--- config.mk ---
export PLATFORM = ihp-sg13g2
export DESIGN_NAME = uib_dma
export DESIGN_NICKNAME = d
export VERILOG_FILES = /design/src/rtl/uib_dma_pkg.sv /design/src/rtl/uib_dma_regs.sv /design/src/rtl/uib_dma.sv
export SDC_FILE = /design/constraint.sdc
export NUM_CORES = 1
export LEC_CHECK = 0
export BUFFER_PORTS_ARGS = -buffer_cell sg13g2_buf_2
export CAP_MARGIN = 20
export CORE_UTILIZATION = 25
export DETAILED_ROUTE_END_ITERATION = 10
export GPL_TIMING_DRIVEN = 0
export SETUP_SLACK_MARGIN = 0.5
export SLEW_MARGIN = 20
export SYNTH_ARGS = -nofsm -noshare
export SYNTH_HDL_FRONTEND = slang
export SYNTH_SLANG_ARGS = --single-unit
--- constraint.sdc ---
create_clock -name clk -period 5.67 [get_ports clk]
set_input_delay 1.134 -clock clk [delete_from_list [all_inputs] [get_ports clk]]
set_output_delay 1.134 -clock clk [all_outputs]
set_load 0.03 [all_outputs]
--- src/rtl/uib_dma_pkg.sv ---
// Shared constants for the uib DMA engine: bus geometry, slave map,
// access-mode encoding, register indices and the FSM state type.
package uib_dma_pkg;

  localparam int XLEN        = 32;
  localparam int SLAVE_WIDTH = 4;

  // uib address map (slave number = top SLAVE_WIDTH address bits)
  localparam logic [SLAVE_WIDTH-1:0] MAINMEM = 4'h0;
  localparam logic [SLAVE_WIDTH-1:0] UART    = 4'h1;
  localparam logic [SLAVE_WIDTH-1:0] TIMER   = 4'h2;
  localparam logic [SLAVE_WIDTH-1:0] DMA     = 4'h3;

  localparam logic [2:0] MODE_WORD = 3'b010;

  // register word indices (s_addr[4:2])
  localparam logic [2:0] REG_SRC    = 3'd0;
  localparam logic [2:0] REG_DST    = 3'd1;
  localparam logic [2:0] REG_LEN    = 3'd2;
  localparam logic [2:0] REG_CTRL   = 3'd3;
  localparam logic [2:0] REG_STATUS = 3'd4;

  typedef enum logic [1:0] {
    ST_IDLE = 2'd0,
    ST_RD   = 2'd1,
    ST_WR   = 2'd2
  } dma_state_t;

endpackage

--- src/rtl/uib_dma_regs.sv ---
// Register file and slave handshake for the DMA engine. Holds the live
// SRC/DST pointers (advanced by the FSM), LEN, the interrupt enable and
// the W1C done flag, and produces start/abort strobes for the FSM.
module uib_dma_regs
  import uib_dma_pkg::*;
#(
  parameter int LEN_W = 16
) (
  input  logic                        clk,
  input  logic                        rst,
  input  logic                        s_req,
  input  logic                        s_wen,
  input  logic [XLEN-SLAVE_WIDTH-1:0] s_addr,
  input  logic [2:0]                  s_mode,
  input  logic [XLEN-1:0]             s_dat_i,
  output logic [XLEN-1:0]             s_dat_o,
  output logic                        s_ready,
  input  logic                        busy,
  input  logic                        done_set,
  input  logic                        advance,
  output logic [XLEN-1:0]             src,
  output logic [XLEN-1:0]             dst,
  output logic [LEN_W-1:0]            len,
  output logic                        start_go,
  output logic                        abort_go,
  output logic                        intr
);

  logic [2:0]      idx;
  logic            acc;
  logic            wr;
  logic            ie;
  logic            done;
  logic [XLEN-1:0] rdata;
  logic            unused_addr;

  assign idx         = s_addr[4:2];
  assign unused_addr = ^{s_addr[XLEN-SLAVE_WIDTH-1:5], s_addr[1:0]};

  // A request is accepted only when no completion pulse is outstanding,
  // so a held s_req yields one access every two cycles.
  assign acc = s_req & ~s_ready;
  assign wr  = acc & s_wen & (s_mode == MODE_WORD);

  assign start_go = wr & (idx == REG_CTRL) & s_dat_i[0];
  assign abort_go = wr & (idx == REG_CTRL) & s_dat_i[2];

  // Read mux; start/abort are pulses and read back as 0
  always_comb begin
    rdata = '0;
    case (idx)
      REG_SRC:    rdata = src;
      REG_DST:    rdata = dst;
      REG_LEN:    rdata[LEN_W-1:0] = len;
      REG_CTRL:   rdata[1] = ie;
      REG_STATUS: rdata[1:0] = {done, busy};
      default:    rdata = '0;
    endcase
  end

  // Slave completion pulse and registered read data
  always_ff @(posedge clk or posedge rst) begin
    if (rst) begin
      s_ready <= 1'b0;
      s_dat_o <= '0;
    end else begin
      s_ready <= acc;
      if (acc) s_dat_o <= rdata;
    end
  end

  // Transfer parameters: locked while busy, pointers advance per word
  always_ff @(posedge clk or posedge rst) begin
    if (rst) begin
      src <= '0;
      dst <= '0;
      len <= '0;
    end else begin
      if (wr && !busy && idx == REG_SRC) src <= s_dat_i;
      else if (advance)                  src <= src + XLEN'(4);
      if (wr && !busy && idx == REG_DST) dst <= s_dat_i;
      else if (advance)                  dst <= dst + XLEN'(4);
      if (wr && !busy && idx == REG_LEN) len <= s_dat_i[LEN_W-1:0];
    end
  end

  // Interrupt enable, done flag (set beats W1C clear) and registered intr
  always_ff @(posedge clk or posedge rst) begin
    if (rst) begin
      ie   <= 1'b0;
      done <= 1'b0;
      intr <= 1'b0;
    end else begin
      if (wr && idx == REG_CTRL) ie <= s_dat_i[1];
      if (done_set)                                      done <= 1'b1;
      else if (wr && idx == REG_STATUS && s_dat_i[1])    done <= 1'b0;
      intr <= done & ie;
    end
  end

endmodule

--- src/rtl/uib_dma.sv ---
// Single-channel word-copy DMA. Reads one word from SRC, writes it to DST,
// repeats LEN times. Master outputs are registered and drop for one cycle
// between beats; an abort is only honoured after a completed write beat.
module uib_dma
  import uib_dma_pkg::*;
#(
  parameter int LEN_W = 16
) (
  input  logic                        clk,
  input  logic                        rst,
  input  logic                        s_req,
  input  logic                        s_wen,
  input  logic [XLEN-SLAVE_WIDTH-1:0] s_addr,
  input  logic [2:0]                  s_mode,
  input  logic [XLEN-1:0]             s_dat_i,
  output logic [XLEN-1:0]             s_dat_o,
  output logic                        s_ready,
  output logic                        m_req,
  output logic                        m_wen,
  output logic [SLAVE_WIDTH-1:0]      m_num,
  output logic [XLEN-SLAVE_WIDTH-1:0] m_addr,
  output logic [2:0]                  m_mode,
  output logic [XLEN-1:0]             m_dat_o,
  input  logic [XLEN-1:0]             m_dat_i,
  input  logic                        m_ready,
  output logic                        intr
);

  dma_state_t       state, state_n;
  logic [XLEN-1:0]  src, dst, baddr, buffer;
  logic [LEN_W-1:0] len, count;
  logic             busy, beat, done_set, advance, abort_pend;
  logic             start_go, abort_go;

  assign busy   = (state != ST_IDLE);
  assign beat   = m_req & m_ready;
  assign baddr  = (state == ST_WR) ? dst : src;
  assign m_mode = MODE_WORD;

  uib_dma_regs #(.LEN_W(LEN_W)) u_regs (
    .clk      (clk),
    .rst      (rst),
    .s_req    (s_req),
    .s_wen    (s_wen),
    .s_addr   (s_addr),
    .s_mode   (s_mode),
    .s_dat_i  (s_dat_i),
    .s_dat_o  (s_dat_o),
    .s_ready  (s_ready),
    .busy     (busy),
    .done_set (done_set),
    .advance  (advance),
    .src      (src),
    .dst      (dst),
    .len      (len),
    .start_go (start_go),
    .abort_go (abort_go),
    .intr     (intr)
  );

  // Next-state logic and per-beat strobes
  always_comb begin
    state_n  = state;
    done_set = 1'b0;
    advance  = 1'b0;
    case (state)
      ST_IDLE: begin
        if (start_go) begin
          if (len != '0) state_n  = ST_RD;
          else           done_set = 1'b1;
        end
      end
      ST_RD: begin
        if (beat) state_n = ST_WR;
      end
      ST_WR: begin
        if (beat) begin
          advance = 1'b1;
          if (count == LEN_W'(1) || abort_pend) begin
            state_n  = ST_IDLE;
            done_set = 1'b1;
          end else begin
            state_n = ST_RD;
          end
        end
      end
      default: state_n = ST_IDLE;
    endcase
  end

  // State, working word counter and pending-abort flag
  always_ff @(posedge clk or posedge rst) begin
    if (rst) begin
      state      <= ST_IDLE;
      count      <= '0;
      abort_pend <= 1'b0;
    end else begin
      state <= state_n;
      if (state == ST_IDLE && start_go) count <= len;
      else if (advance)                 count <= count - LEN_W'(1);
      if (state == ST_IDLE)  abort_pend <= 1'b0;
      else if (abort_go)     abort_pend <= 1'b1;
    end
  end

  // Read data buffer between the read and write beats
  always_ff @(posedge clk) begin
    if (state == ST_RD && beat) buffer <= m_dat_i;
  end

  // Registered master request: launch when idle-on-bus, hold until m_ready
  always_ff @(posedge clk or posedge rst) begin
    if (rst) begin
      m_req   <= 1'b0;
      m_wen   <= 1'b0;
      m_num   <= '0;
      m_addr  <= '0;
      m_dat_o <= '0;
    end else if (busy && !m_req) begin
      m_req   <= 1'b1;
      m_wen   <= (state == ST_WR);
      m_num   <= baddr[XLEN-1 -: SLAVE_WIDTH];
      m_addr  <= baddr[XLEN-SLAVE_WIDTH-1:0];
      m_dat_o <= buffer;
    end else if (beat) begin
      m_req <= 1'b0;
    end
  end

endmodule

==> results of run 1 <==
==> registers in the layout, indices dropped and copies added, names as in the netlist <==
signal,flops
u_regs.ie,1
buffer,32
m_dat_o,32
m_wen,1
u_regs.intr,1
u_regs.len,16
m_addr,28
u_regs.s_ready,1
state,2
m_req,1
abort_pend,1
u_regs.s_dat_o,32
m_num,4
count,16
u_regs.dst,32
u_regs.done,1
u_regs.src,32
==> stage by stage <==
| step | cell area [um2] | setup WS, ns | std cells | total power (W) |
|---|---|---|---|---|
| final | 24950 | 2.868 | 1447 | 0.004602 |
| after global routing | 24950 | 2.779 | 1447 | 0.004739 |
| after CTS | 24950 | 2.949 | 1447 | 0.004623 |
| after detailed placement | 23040 | 2.637 | 1404 | 0.003008 |
| after global placement | 22370 | -0.7511 | 1312 | 0.003011 |
| after floorplan | 20810 | 0.9209 | 1140 | 0.002808 |
==> worst reg2reg max path, delay by kind of cell, from the launching register on <==
kind	cells	stage delay (ns)
buf+inv	7	1.10
simple gates	5	0.63
flops	1	0.18
==> how the worst min path moves through the flow <==
stage,depth (start not counted),end,slack [ns]
after floorplan,2,abort_pend,0.26
after global placement,2,m_wen,0.27
after detailed placement,2,u_regs.s_dat_o[7],0.28
after CTS,2,u_regs.s_dat_o[7],0.28
after global routing,2,u_regs.s_dat_o[8],0.30
final,2,u_regs.s_dat_o[8],0.28
==> layout by cell type, fill, tap and decap left out <==
cell      Yosys  routed
tiehi         1      33
a21oi_1      51      51
nor4_2        4       4
dfrbpq_1    233     233
buf_2        14     186
xor2_1       16      16
or2_1        14      14
tielo         1       2
buf_16        0      42
nand2b_1      7       7
nor2_1       50      50
a22oi_1      53      53
or4_1         5       5
buf_4         2       2
a221oi_1      3       3
nand4_1      35      35
nand3b_1      7       7
buf_1        91     183
inv_1        17      18
xnor2_1       9       9
and4_1        7       7
nor4_1        9       9
or3_1        11      11
nand3_1      81      81
o21ai_1      79      79
and2_1       31      31
and3_1       10      10
nor3_1       10      10
nand2_1     113     113
nor2b_1       9       9
a21o_1        4       4
mux2_1      130     130
==> layer usage <==
| metal | global-route usage | share of wire | wire length [um] |
|---|---|---|---|
| Metal4 | 0 | 0.036 | 1983 |
| Metal3 | 0.1127 | 0.46 | 25330 |
| Metal2 | 0.1674 | 0.50 | 27690 |
| Metal5 | 0 | 0.00082 | 45 |
==> area by class of cell <==
type	instances	area, um2	area share
Sequential cell	233	11410	0.4576
Clock inverter	1	5.443	0.0002182
Tie cell	35	254.0	0.01018
Clock buffer	42	1905	0.07637
Inverter	17	92.53	0.003709
Timing Repair Buffer	264	2228	0.08932
Buffer	107	816.5	0.03273
Multi-Input combinational cell	748	8230	0.3299
==> power groups by stage <==
| stage | clock network [W] | registers, W | logic (W) |
|---|---|---|---|
| CTS | 0.00163 | 0.00250 | 0.000495 |
| global route | 0.00170 | 0.00251 | 0.000533 |
| finish | 0.00162 | 0.00250 | 0.000486 |
| detailed placement | 0 | 0.00252 | 0.000492 |
| global placement | 0 | 0.00254 | 0.000470 |
| floorplan | 0 | 0.00259 | 0.000219 |
==> kinds of logic after synthesis <==
kind of cell           share of synthesized area
AO/OA/AOI/OAI                            0.08989
buffers and inverters                    0.04420
AND/OR/NAND/NOR                           0.1779
multiplexers                              0.1147
flip-flops                                0.5550
other                                  0.0007058
XOR/XNOR                                 0.01764
==> impl_metrics.yaml, run 1 <==
run_status:
  status: "finished, final reports clean"
timing:
  drv_fanout: 0
  worst_pin_slew_ns: 0.4930
  max_freq_ghz: 0.3569
  tns_ns: 0
  setup-violations-final: 0
  slew_violations: 0
  holdWs_ns: 0.2782
  min_period_over_period: 0.4941
  rsz0062_at_grt: "no"
  skew_ns: 0.006142
  min_period_ns: 2.802
  slew_headroom: 0.8034
  finalHoldViolations: 0
clocking:
  path_clk_slew_ns: 0.02
  cts_resized: 0
  cts_buffers: 39
  hold_buffers: 0
  cts_tree: "done"
  clock_latency_ns: 0.27
  clk_path_buf_depth: 3
  post-cts-setup-buffer-count: 0
  h-tree-depth: 3
  clock-sinks: 233
  cts_root_buffer: "buf_16"
critical_path:
  crit_path_end_kind: "flip-flop"
  crit_end: "count[12]"
  path_cells: "buf_2, nand2b_1, nor4_1, buf_2, buf_1, and2_1, buf_1, buf_1, buf_2, buf_1, nand2_1, nand3_1"
  timing.rr.start: "u_regs.s_ready"
  cp.depth: 12
  crit_required_ns: 5.81
  critPathTopFamily: "buffers and inverters"
  startpoint: "s_mode[0]"
  cp.arrival_ns: 2.94
  crit_slowest_cell: "nor4_1"
  path_common_cell: "buf_1"
  reg2reg_depth: 12
  r2r-end: "count[12]"
  critPathLaunchType: "input port"
  rrSetupSlack_ns: 3.64
  cp.buffers_inverters: 7
  path_class: "in -> reg"
  cpPeakStageDelay_ns: 0.29
  worst-path-max-fanout: 8
die:
  rows: 75
  die_height_um: 321.8
  die_w_um: 321.8
  core-area_um2: 81240
  io_pins: 203
  taps: 0
  initial_utilization: 0.2532
  die-area_um2: 103600
grt:
  antenna_found_initial: 0
  grt_pass1_vias: 9774
  grt_pass1_wl_mm: 79.01
  track_usage: 0.06883
  grt_overflow: 0
  grt_max_degree: 9
pwr:
  switchingPower_w: 0.0008981
  swShare: 0.1952
  powerDensity_nw_per_um2: 184.5
  seqPwrFrac: 0.543
  share_comb_of_total_power: 0.106
  leakage_nw: 3668
  power_frac_clock: 0.351
  ir_worst_vdd_mv: 5.634
  internal-power_w: 0.003700
hold_path:
  min_path_type: "reg -> reg"
  min_from: "u_regs.s_dat_o[8]"
placed_design:
  dp_hpwl_mm: 44.34
  port_buffers: 172
  routabilityCongestion: 0.5067
yosys:
  synth_cell_types: 31
  synth.largest_area_cell: "dfrbpq_1"
  synth_cells: 1107
  ys_warn_count: 1
  synth_top_area_frac: 0.5550
  synth.avg_cell_area_um2: 18.58
  synthTopCellsByArea: "dfrbpq_1, mux2_1, nand2_1"
  ys_seq_area_frac: 0.5550
  syn_area_um2: 20570
  ys_top_cells_by_count: "dfrbpq_1, mux2_1, nand2_1, buf_1, nand3_1"
  ys_ff_latch: 233
  synthFlopType: "dfrbpq_1"
  synth_most_common_cell: "dfrbpq_1"
finish:
  finish.utilization: 0.3071
  num-fill-cells: 5270
  areaGrowthSynthToFinish_pct: 21.29
  nets: 1545
  diodes: 0
  drive_above_1_share: 0.1617
detailed_routing:
  initialDrtViolationCount: 568
  wl_per_cell_um: 38.04
  via_per_inst: 6.625
  drt_wl_total_mm: 55.05
  drt_pass1_iterations: 4
  drcViolationCount: 0
  ant_nets: 0
  vias: 9587
flow_run:
  maxCapViolCount: 0
No activity file was read; power rests on OpenSTA's default activity.
==> inputs of run 2 (changes only) <==
Clock period 5.67 ns to 2.4 ns, I/O delays scaled along.
==> run 2 against run 1 <==
Design area up 0.58%. Hold slack better by 0.0049 ns. Count of clock-buffer cells in the layout unchanged. Critical path depth unchanged. Via count down 0.24%. Non-clock buffer count up 7. Global-route usage about the same. Sequential power up 140%. Register-to-register slack worse by 3.1 ns. Die area unchanged. Total power up 140%. Clock skew down 0.00091 ns. Critical path type unchanged. Critical endpoint is now u_regs.src[2].
==> impl_metrics.yaml, run 2 (synthesis results as in run 1) <==
timing:
  drv_fanout: 0
  tns_ns: 0
  skew_ns: 0.005236
  slew_violations: 0
  slew_headroom: 0.8534
  rsz0062_at_grt: "no"
  min_period_over_period: 0.7882
  setup-violations-final: 0
  worst_pin_slew_ns: 0.3676
  finalHoldViolations: 0
  max_freq_ghz: 0.5286
  holdWs_ns: 0.2832
  min_period_ns: 1.892
grt:
  grt_max_degree: 9
  grt_pass1_vias: 9950
  antenna_found_initial: 0
  track_usage: 0.06870
  grt_overflow: 0
  grt_pass1_wl_mm: 79.78
pwr:
  ir_worst_vdd_mv: 8.666
  powerDensity_nw_per_um2: 433.4
  total_power_w: 0.01088
  leakage_nw: 3655
finish:
  final_common_cell: "dfrbpq_1"
  final_cell_mix: "dfrbpq_1, buf_2, buf_1"
  diodes: 0
  nets: 1552
  areaGrowthSynthToFinish_pct: 21.99
  fin_area_um2: 25090
  drive_above_1_share: 0.1781
run_status:
  status: "finished, final reports clean"
critical_path:
  worst-path-max-fanout: 8
  crit_slowest_cell: "buf_1"
  path_cells: "buf_2, nand2b_1, buf_1, nor4_2, buf_2, buf_2, and2_1, buf_1, buf_1, buf_1, nand2_1, o21ai_1"
  cp.buffers_inverters: 7
  path_common_cell: "buf_1"
  timing.rr.start: "u_regs.s_ready"
  rrSetupSlack_ns: 0.58
  crit_path_end_kind: "flip-flop"
  critPathLaunchType: "input port"
  path_class: "in -> reg"
  r2r-end: "u_regs.src[2]"
  critPathTopFamily: "buffers and inverters"
  reg2reg_depth: 11
  cpPeakStageDelay_ns: 0.20
  cp.arrival_ns: 2.01
  crit_required_ns: 2.52
hold_path:
  min_from: "u_regs.s_dat_o[4]"
  whs_path_depth: 2
  min_path_type: "reg -> reg"
  whs_endpoint: "u_regs.s_dat_o[4]"
clocking:
  h-tree-depth: 3
  cts_tree: "done"
  cts_root_buffer: "buf_16"
  cts_buffers: 39
  clock_latency_ns: 0.26
  path_clk_slew_ns: 0.02
  clk_path_buf_depth: 3
  clock-sinks: 233
detailed_routing:
  wl_per_cell_um: 37.91
  ant_nets: 0
  vias: 9564
  drt_wl_total_mm: 55.13
  initialDrtViolationCount: 592
  via_per_inst: 6.578
  drt_pass1_iterations: 4
  drcViolationCount: 0
placed_design:
  port_buffers: 172
  place_area_um2: 23030
  routabilityCongestion: 0.5053
  dp_hpwl_mm: 44.11
flow_run:
  maxCapViolCount: 0
die:
  die-area_um2: 103600
  core-area_um2: 81240
  taps: 0
  initial_utilization: 0.2532
  die_w_um: 321.8
  die_height_um: 321.8
  io_pins: 203
  rows: 75
==> run 2: how the worst max path moves through the flow <==
stage                     startpoint        endpoint  slack [ns]  cells past startpoint
final                          s_req   u_regs.src[2]        0.51                     12
after global routing           s_req   u_regs.src[2]        0.50                     12
after CTS                  s_addr[4]   u_regs.dst[2]        0.50                     12
after detailed placement   s_mode[0]  u_regs.dst[22]        0.04                     10
after global placement           rst     m_dat_o[13]        0.24                      2
after floorplan                  rst      abort_pend        0.83                      1
==> run 2: area by class of cell <==
cell class	instances	area, um2
Multi-Input combinational cell	748	8266
Fill cell	5295	56150
Timing Repair Buffer	271	2328
Sequential cell	233	11410
Clock buffer	42	1905
Inverter	17	97.98
Tie cell	35	254.0
Buffer	107	820.1
Clock inverter	1	5.443
==> run 2: timing repair <==
action / 4_1_cts / 5_1_grt
hold buffers: 0 / 0
pin swaps: 0 / 2
resized for setup: 3 / 18
setup buffers: 2 / 6
setup endpoints to repair: 47 / 74
==> run 2: power by group <==
group	switching, W	internal (W)	total, W
logic	0.000711	0.000445	0.00116
registers	0.000148	0.00575	0.00590
clock network	0.00127	0.00255	0.00382
==> run 2: tightest hold or removal path, stage by stage (launching register included) <==
cell,delay (ns)
dfrbpq_1,0.17
nand2_1,0.04
o21ai_1,0.04
==> run 2: metal layers <==
| metal | GRT usage | vias to the layer above | routed length (um) |
|---|---|---|---|
| Metal4 | 0.0006977 | 10 | 1388 |
| Metal3 | 0.1138 | 259 | 25400 |
| Metal5 | 0.0002666 | - | 144 |
| Metal1 | - | 4766 | - |
| Metal2 | 0.1644 | 4529 | 28190 |
==> run 2: per-stage QoR <==
step / worst slack, ns / instances / util
after global routing: 0.5016 / 1454 / 0.3089
after global placement: 0.2384 / 1312 / 0.2754
final: 0.5082 / 1454 / 0.3089
after floorplan: 0.8282 / 1140 / -
after CTS: 0.5001 / 1448 / 0.3075
after detailed placement: 0.04070 / 1403 / 0.2835
==> inputs of run 3 (changes only) <==
Clock period 2.4 ns to 1.7 ns, I/O delays scaled along.
==> run 3 against run 2 <==
Die area stayed put. Core utilization is 3.9 points higher. First-iteration DRC count is 25% higher. Setup slack worse by 0.25 ns. Routed wire length is 5.8% higher. Sequential power is 41% higher. Hold slack worse by 0.016 ns. Register-to-register slack worse by 0.32 ns. Critical path depth is 5 lower. Clock skew hardly changed.
==> impl_metrics.yaml, run 3 (synthesis results as in run 1) <==
die:
  die-area_um2: 103600
  die_height_um: 321.8
  rows: 75
  taps: 0
  io_pins: 203
  core-area_um2: 81240
  die_w_um: 321.8
  initial_utilization: 0.2532
timing:
  drv_fanout: 0
  skew_ns: 0.005465
  worst_pin_slew_ns: 0.3234
  setup_slack_ns: 0.2561
  finalHoldViolations: 0
  min_period_ns: 1.444
  holdWs_ns: 0.2673
  min_period_over_period: 0.8494
  rsz0062_at_grt: "yes"
  tns_ns: 0
  slew_violations: 0
  setup-violations-final: 0
  max_freq_ghz: 0.6926
  slew_headroom: 0.8710
finish:
  areaGrowthSynthToFinish_pct: 37.56
  nets: 1636
  finish.utilization: 0.3483
  final_cell_mix: "buf_2, dfrbpq_1, mux2_1"
  num-fill-cells: 5007
  final_cells: 1538
  final_common_cell: "buf_2"
  diodes: 0
  drive_above_1_share: 0.3121
grt:
  track_usage: 0.07084
  grt_max_degree: 9
  grt_overflow: 0
  grt_pass1_wl_mm: 82.03
  grt_pass1_vias: 10100
  antenna_found_initial: 0
pwr:
  switchingPower_w: 0.003045
  swShare: 0.1953
  seqPwrFrac: 0.535
  internal-power_w: 0.01254
  share_comb_of_total_power: 0.120
  power_frac_clock: 0.345
  leakage_nw: 3566
  powerDensity_nw_per_um2: 550.9
  ir_worst_vdd_mv: 7.475
detailed_routing:
  ant_nets: 0
  via_per_inst: 6.646
  drt_pass1_iterations: 5
  initialDrtViolationCount: 739
  wl_per_cell_um: 37.94
  wl_metal2_mm: 29.49
  highest_layer: "Metal5"
  drcViolationCount: 0
  vias: 10220
  wl_metal3_mm: 26.06
  metal4WireLength_mm: 2.773
  drt_wl_total_mm: 58.35
clocking:
  clk_path_buf_depth: 3
  cts_tree: "done"
  h-tree-depth: 3
  clock-sinks: 233
  cts_root_buffer: "buf_16"
  hold_buffers: 0
  path_clk_slew_ns: 0.03
  clock_latency_ns: 0.26
  cts_buffers: 39
critical_path:
  path_class: "reg -> reg"
  timing.rr.start: "u_regs.dst[5]"
  crit_required_ns: 1.83
  critPathLaunchType: "flip-flop"
  crit_path_end_kind: "flip-flop"
  rrSetupSlack_ns: 0.26
  reg2reg_depth: 7
  worst-path-max-fanout: 7
  cp.arrival_ns: 1.58
  r2r-end: "u_regs.dst[18]"
placed_design:
  place_ws_ns: -0.5109
  dp_hpwl_mm: 44.75
  routabilityCongestion: 0.4955
  port_buffers: 172
  placedCellCount: 1405
flow_run:
  maxCapViolCount: 0
hold_path:
  min_from: "s_dat_i[10]"
  whs_endpoint: "u_regs.src[10]"
  whs_path_depth: 3
  min_path_type: "in -> reg"
run_status:
  status: "finished, final reports clean"
==> run 3: layout make-up <==
type	count	area (um2)	area share
Buffer	107	1666	0.05887
Clock buffer	42	1905	0.06733
Clock inverter	1	5.443	0.0001924
Inverter	17	108.9	0.003848
Multi-Input combinational cell	748	8528	0.3014
Sequential cell	233	11430	0.4040
Tie cell	35	254.0	0.008978
Timing Repair Buffer	355	4396	0.1554
==> run 3: how the worst max path moves through the flow <==
stage	from	endpoint	slack (ns)	cells after the start
after floorplan	u_regs.dst[4]	u_regs.dst[22]	0.39	7
after global placement	u_regs.dst[11]	u_regs.dst[22]	-0.04	7
after detailed placement	s_mode[2]	count[8]	-0.51	12
after CTS	u_regs.s_ready	count[12]	0.30	12
after global routing	u_regs.dst[11]	u_regs.dst[18]	0.23	9
final	u_regs.dst[5]	u_regs.dst[18]	0.26	7
==> run 3: power groups by stage <==
stage / logic [W] / clock network (W) / registers, W
finish: 0.00188 / 0.00538 / 0.00833
global route: 0.00202 / 0.00560 / 0.00837
CTS: 0.00183 / 0.00541 / 0.00833
detailed placement: 0.00167 / 0 / 0.00838
global placement: 0.00160 / 0 / 0.00836
floorplan: 0.000742 / 0 / 0.00858
==> run 3: stage by stage <==
stage          cell area, um2  power [W]
6_report                28290    0.01559
5_1_grt                 28290    0.01600
4_1_cts                 27630    0.01556
3_5_place_dp            23560    0.01005
3_3_place_gp            22880   0.009968
2_1_floorplan           21320   0.009320
==> run 3: layer usage <==
layer	up-vias	global-route usage
Metal1	4930	-
Metal2	4895	0.1720
Metal3	390	0.1137
Metal4	6	0.003119
Metal5	-	0
==> run 3: worst max-delay path: stages (launching register included) <==
cell and delay, ns:
dfrbpq_2 0.19, buf_8 0.08, nand4_1 0.20, nor4_2 0.24, buf_4 0.20, nand4_1 0.13
and3_1 0.14, or3_1 0.15
==> run 3: what timing repair did <==
action / 4_1_cts / 5_1_grt
resized for setup: 260 / 88
setup buffers: 61 / 29
pin swaps: 65 / 35
endpoints found under the setup margin: 343 / 280
